==> config.mk <==
export PLATFORM = asap7
export DESIGN_NAME = truth_table_scanner
export DESIGN_NICKNAME = d
export VERILOG_FILES = /design/src/rtl/tt_pkg.sv /design/src/rtl/truth_table_scanner_settle_timer.sv /design/src/rtl/truth_table_scanner.sv
export SDC_FILE = /design/constraint.sdc
export NUM_CORES = 1
export LEC_CHECK = 0
export ABC_AREA = 1
export BUFFER_PORTS_ARGS = -buffer_cell BUFx2_ASAP7_75t_R
export CAP_MARGIN = 10
export CORE_MARGIN = 0.75
export CORE_UTILIZATION = 45
export CORNER = BC
export CTS_CLUSTER_DIAMETER = 15
export DETAILED_ROUTE_END_ITERATION = 6
export PLACE_DENSITY_LB_ADDON = 0.2
export REMOVE_ABC_BUFFERS = 1
export SYNTH_ARGS = -nofsm -noshare
export SYNTH_HDL_FRONTEND = slang
export SYNTH_HIERARCHICAL = 1
export SYNTH_MINIMUM_KEEP_SIZE = 0
export SYNTH_SLANG_ARGS = --single-unit
==> constraint.sdc <==
# times in ps, capacitances in fF
create_clock -name clk -period 210 [get_ports clk]
set_clock_uncertainty 10 [all_clocks]
set_input_delay 10.5 -clock clk [delete_from_list [all_inputs] [get_ports clk]]
set_output_delay 10.5 -clock clk [all_outputs]
set_load 1 [all_outputs]
==> src/rtl/tt_pkg.sv <==
// Shared definitions for the truth table scanner.
// State encoding and default settle time.
package tt_pkg;

    typedef enum logic [1:0] {
        IDLE   = 2'd0,
        DRIVE  = 2'd1,
        SAMPLE = 2'd2,
        DONE   = 2'd3
    } state_e;

    localparam int DEFAULT_HOLD = 4;

endpackage

==> src/rtl/truth_table_scanner_settle_timer.sv <==
// Settle counter: counts enabled cycles from 0 and flags the last
// settle cycle (count == HOLD_CYCLES-1).
module settle_timer
    import tt_pkg::*;
#(
    parameter int HOLD_CYCLES = DEFAULT_HOLD
) (
    input  logic clk,
    input  logic rst,
    input  logic clr,
    input  logic en,
    output logic expired
);

    localparam int CW = $clog2(HOLD_CYCLES + 1);

    logic [CW-1:0] r_cnt;

    always_ff @(posedge clk) begin
        if (rst || clr) begin
            r_cnt <= '0;
        end else if (en) begin
            r_cnt <= r_cnt + CW'(1);
        end
    end

    assign expired = (r_cnt == CW'(HOLD_CYCLES - 1));

endmodule

==> src/rtl/truth_table_scanner.sv <==
// Walks {a,b,c} through 0..7, lets the function under test settle,
// then captures w into an 8-bit truth table.
module truth_table_scanner
    import tt_pkg::*;
#(
    parameter int HOLD_CYCLES = DEFAULT_HOLD
) (
    input  logic       clk,
    input  logic       rst,
    input  logic       start,
    input  logic       w,
    output logic       a,
    output logic       b,
    output logic       c,
    output logic [2:0] idx,
    output logic       busy,
    output logic       done,
    output logic [7:0] tbl
);

    state_e     r_state;
    logic [2:0] r_idx;
    logic       r_busy;
    logic       r_done;
    logic [7:0] r_tbl;

    logic w_expired;
    logic w_clr;
    logic w_en;

    assign w_clr = ((r_state == IDLE) && start) || (r_state == SAMPLE);
    assign w_en  = (r_state == DRIVE) && !w_expired;

    settle_timer #(
        .HOLD_CYCLES (HOLD_CYCLES)
    ) u_timer (
        .clk     (clk),
        .rst     (rst),
        .clr     (w_clr),
        .en      (w_en),
        .expired (w_expired)
    );

    always_ff @(posedge clk) begin
        if (rst) begin
            r_state <= IDLE;
            r_idx   <= 3'd0;
            r_busy  <= 1'b0;
            r_done  <= 1'b0;
            r_tbl   <= 8'h00;
        end else begin
            r_done <= 1'b0;
            unique case (r_state)
                IDLE: begin
                    if (start) begin
                        r_state <= DRIVE;
                        r_idx   <= 3'd0;
                        r_busy  <= 1'b1;
                        r_tbl   <= 8'h00;
                    end
                end
                DRIVE: begin
                    if (w_expired) begin
                        r_state <= SAMPLE;
                    end
                end
                SAMPLE: begin
                    r_tbl[r_idx] <= w;
                    // idx parks at 7 through DONE, never wraps
                    if (r_idx == 3'd7) begin
                        r_state <= DONE;
                        r_busy  <= 1'b0;
                        r_done  <= 1'b1;
                    end else begin
                        r_idx   <= r_idx + 3'd1;
                        r_state <= DRIVE;
                    end
                end
                DONE: begin
                    r_state <= IDLE;
                end
                default: begin
                    r_state <= IDLE;
                end
            endcase
        end
    end

    assign {a, b, c} = r_idx;
    assign idx       = r_idx;
    assign busy      = r_busy;
    assign done      = r_done;
    assign tbl       = r_tbl;

endmodule

* Word-level counts from Yosys, hierarchy flattened
Cells that the tools add are included.
** Operators by class
- Add/subtract/negate cells :: 2
- Magnitude comparators :: 2
- Equal/unequal tests :: 9
- Multiplexer cells :: 16
- Bitwise logic cells :: 1
- Reduce and logical (&&, ||, !) cells :: 13
** Operators with widths (number)
- 8-bit case mux with 2 select lines :: 1
- 8-bit bitwise mux :: 1
- 8-bit 2-to-1 mux :: 1
- 2-bit case mux with 4 select lines :: 1
- 3-bit by 1-bit adder with 3-bit output, second input constant :: 2
- 2-bit 2-to-1 mux :: 3
- 3-bit 2-to-1 mux :: 2
- 2-bit != test, second input constant :: 3
- 3-bit case mux with 2 select lines :: 1
- 3-bit AND reduction :: 2
- 2-bit equality test, second input constant :: 2
- 3-bit by 4-bit < comparator with 1-bit output, second input constant :: 1
- 1-bit 2-to-1 mux :: 4
- 2-bit AND reduction :: 2
- 1-bit demux with 3-bit select :: 1
- 3-bit by 2-bit equality test with 1-bit output, second input constant :: 1
- 3-bit equality test, second input constant :: 1
- 3-bit by 1-bit >= comparator with 1-bit output, second input constant :: 1
- 1-bit logical AND :: 3
- 2-bit by 1-bit equality test with 1-bit output, second input constant :: 1
- 2-bit logical NOT :: 1
- 1-bit logical OR :: 2
- 2-bit by 1-bit != test with 1-bit output, second input constant :: 1
- 1-bit case mux with 2 select lines :: 1
- other kinds (4) :: 4
** Storage, ports and cells
- Bits in registers :: 18
- Output and inout bits :: 16
- Word-level logic and storage cells :: 49

* Longest topological paths before layout
- Word-level depth :: 6
- Mapped depth :: 8
- Gate-level depth less buffers :: 8

* Hierarchy
Netlist, hierarchy kept.
** By module, submodules not included
- truth_table_scanner :: instances 1, cells an instance 102, area an instance 12.728 µm², seq. area each 4.374 µm²
- settle_timer :: instances 1, cells an instance 18, area an instance 2.493 µm², seq. area each 0.875 µm²

* Least setup slack after synthesis
No wires, ideal clock.
- Path type :: register to register
- Start :: register u_timer.r_cnt[0]
- End :: register u_timer.r_cnt[2]
- Library setup time :: 15.3 ps
- Data arrival time :: 158.1 ps
- Path slack :: 26.6 ps
- Stages on the path, launching flop included :: 9
- Buffers on the path :: 0
- Clock period less this slack :: 183.4 ps
- Path through :: DFFHQNx1 > INVx3 > AND3x1 > INVx1 > AND3x1 > INVx4 > NOR3x2 > AND2x2 > NOR2x2
** Between the ends
- Longest elaborated chain between the ends :: 3
- Elaborated cells between the ends (all ways) :: 4
** Ends and longest elaborated chain
- from (decl) :: line truth_table_scanner_settle_timer.sv:17 : logic [CW-1:0] r_cnt;
- from (signal assigned) :: line truth_table_scanner_settle_timer.sv:23 : r_cnt <= r_cnt + CW'(1);
- 3-bit by 2-bit equality test with 1-bit output :: line truth_table_scanner_settle_timer.sv:27 : assign expired = (r_cnt == CW'(HOLD_CYCLES - 1));
- net w_expired :: line truth_table_scanner.sv:27 : logic w_expired;
- 1-bit logical NOT :: line truth_table_scanner.sv:32 : assign w_en = (r_state == DRIVE) && !w_expired;
- 1-bit logical AND :: line truth_table_scanner.sv:32
- net w_en :: line truth_table_scanner.sv:29 : logic w_en;
The timed path passes the listed nets, and every way through them passes these cells.
A chain may end at the register's enable or synchronous reset.

* Worst setup path after layout
Same ends and word-level chain as after synthesis.

==> flow_summary.json <==
{
  "run_status": "completed",
  "fraction_of_final_layout_cells_with_drive_strength_greater_than_1": 0.359,
  "fmax_mhz": 5280,
  "final.hold.worst_slack_ps": 1.70,
  "cts.htree.levels": 1,
  "critPathSlowestCell": "DFFHQNx1_ASAP7_75t_R",
  "ys_seq_elements": 18,
  "core_region_area_um2": 32.8,
  "worstPathCellList": "INVx3 > AND3x1 > INVx1 > AND3x1 > INVx4 > NOR3x2 > AND2x2 > NOR2x2",
  "cts_root_buffer": "BUFx2_ASAP7_75t_R",
  "initial_utilization": 0.465,
  "layout_worst_path_cycle_share": 0.902,
  "via_count": 970,
  "routedWlPerCell_um": 1.23,
  "detailedPlace.worstSlack_ps": 17.8,
  "pwr_density_cell_nw_per_um2": 13400,
  "setup_viol_count_final": 0,
  "firstDrtPassIters": 2,
  "maxCapViolCount": 0,
  "synth_area_leaders": "DFFHQNx1_ASAP7_75t_R, AOI22x1_ASAP7_75t_R, OAI21x1_ASAP7_75t_R",
  "relSlewSlack": 0.832,
  "syn_area_um2": 15.2,
  "syn-instance-count": 120,
  "multiInputGateArea_um2": 8.35,
  "cpLargestDelayFamily": "simple AND/OR/NAND/NOR gates",
  "grt_start_max_net_pins": 10,
  "power_total_mw": 0.241,
  "wl_m3_um": 110,
  "critical_path_buf_inv_count": 3,
  "num_io_pins": 20,
  "path_common_cell": "AND3x1_ASAP7_75t_R",
  "hold_viol_final": 0,
  "finalCriticalPeriod_ps": 190,
  "worst-endpoint-required_ps": 226,
  "global_route_wire_length_before_repair_um": 397,
  "timing_max_transition_violations_final": 0,
  "wl_m2_um": 97,
  "cp_max_fo": 6,
  "critPathArrivalTime_ps": 206,
  "dp_hpwl_um": 179,
  "largest_voltage_drop_on_the_vdd_net_mv": 8.74,
  "end_kind": "flop",
  "worst_setup_hold_path_clk_slew_ps": 22,
  "drt_drc_violations_left": 0,
  "syn-mean-instance-area_um2": 0.127,
  "final_antenna_net_count": 0,
  "first_global_vias": 963,
  "slowest_delay_ps": 52,
  "synth.yosys.warnings": 33,
  "final_layout_fill_cell_count": 198,
  "number_of_diodes": 0,
  "category_of_the_critical_setup_timing_path": "flop to flop",
  "cts_buffers": 3,
  "m4_wirelength_um": 11,
  "tritoncts": "built",
  "worst_pin_slew_ps": 53.8,
  "netlist-cell-type-count": 22,
  "placement.io_buffers": 19,
  "synth.top_cell.area_share": 0.345,
  "globalplace.congestion": 0.469,
  "setup_ws_ps": 20.5,
  "layout.core_utilization": 0.551,
  "drt_iter0_drc": 7,
  "leakage_nw": 10.5,
  "viasPerCell": 5.27,
  "die_h_um": 7.32,
  "cp-start-kind": "flop",
  "totalNegativeSetupSlack_ps": 0,
  "routed_wirelength_um": 226,
  "netlist.top_cell.by_area": "DFFHQNx1_ASAP7_75t_R",
  "rows": 21,
  "die-area_um2": 53.5,
  "clock_sinks": 18,
  "die-width_um": 7.32,
  "min-delay-path-class": "input pin to flop",
  "nNetsFinal": 148,
  "syn2layout_area_growth_pct": 18.6,
  "seq_area_um2": 5.25,
  "rsz_0062_raised_after_global_routing": "false",
  "clock_latency_ps": 33,
  "ctsLongestPathBuffers": 2,
  "synth_seq_area_share": 0.345,
  "global_route.usage.total": 0.0606,
  "top_signal_layer_used": "M5",
  "globalRoute.totalOverflow": 0
}
## where the power goes
group | total, mW | switching (mW) | leakage, nW | internal, mW
registers | 0.137 | 0.00407 | 2.96 | 0.133
logic | 0.0443 | 0.0304 | 7.42 | 0.0139
clock network | 0.0601 | 0.0405 | 0.130 | 0.0196
## synth_stat cells (all sizes together)
library cell / instances
AOI21: 5
BUF: 5
OR3: 1
OAI21: 10
DFFHQN: 18
NOR3: 2
AOI211: 1
OA21: 1
AND3: 2
NOR2: 19
AOI22: 8
NAND3: 1
AO21: 2
AND2: 2
NAND2: 18
INV: 25
## metal layers
| layer | GRT usage | vias to the layer above |
|---|---|---|
| M1 | - | 415 |
| M2 | 0.135 | 509 |
| M3 | 0.121 | 34 |
| M4 | 0.0229 | 12 |
| M5 | 0.0172 | 0 |
| M6 | 0 | 0 |
| M7 | 0 | - |
## final cells by class
cell class              instances  share of cell area
clock buffers                   3              0.0121
inverters                      25              0.0695
multi-input cells              72               0.463
flip-flops and latches         18               0.291
well taps                      42              0.0679
repair buffers                 24              0.0969
## placed cells by master (no fill, tap or decap), types with 2 or more instances in the layout
cell type / n
AO21x1_ASAP7_75t_R: 2
AOI21x1_ASAP7_75t_R: 5
NOR2x2_ASAP7_75t_R: 6
DFFHQNx1_ASAP7_75t_R: 18
INVx1_ASAP7_75t_R: 17
NOR2x1_ASAP7_75t_R: 13
BUFx2_ASAP7_75t_R: 27
NAND2x2_ASAP7_75t_R: 6
AND3x1_ASAP7_75t_R: 2
AOI22x1_ASAP7_75t_R: 8
NAND2x1_ASAP7_75t_R: 12
INVx2_ASAP7_75t_R: 6
AND2x2_ASAP7_75t_R: 2
OAI21x1_ASAP7_75t_R: 10
## registers in the layout, summed over array words and instances (netlist names)
| signal | flops |
|---|---|
| tbl | 8 |
| idx | 3 |
| u_timer/r_cnt | 3 |
| r_state | 2 |
| busy | 1 |
| done | 1 |
## metrics by stage
step           cells  cell area (um2)
2_1_floorplan    115             14.9
3_3_place_gp     176             17.5
3_5_place_dp     176             17.5
4_1_cts          184             18.1
5_1_grt          184             18.1
6_report         184             18.1
## path summary, 6_finish.rpt
path	start	to	slack, ps	cells past startpoint
max reg2reg	u_timer/r_cnt[0]	u_timer/r_cnt[2]	20	8
min reg2reg	tbl[4]	tbl[4]	37	3
min	rst	done	2	3
max	u_timer/r_cnt[0]	u_timer/r_cnt[2]	20	8
## what timing repair did
item	4_1_cts	5_1_grt
setup buffers	0	0
setup endpoints to repair	0	0
resized for setup	0	0
hold buffers	5	0
endpoints found under the hold margin	14	0
## kinds of logic after synthesis
kind of cell	synth area share
buf+inv	0.106
flops	0.345
simple gates	0.328
compound gates	0.221
## worst reg2reg max path: cells and delay by family, from the launching register on
family | cells | stage delay (ps)
and+or+nand+nor | 5 | 89
DFF | 1 | 52
buffers and inverters | 3 | 32
Power figures use the tool's default switching activity.
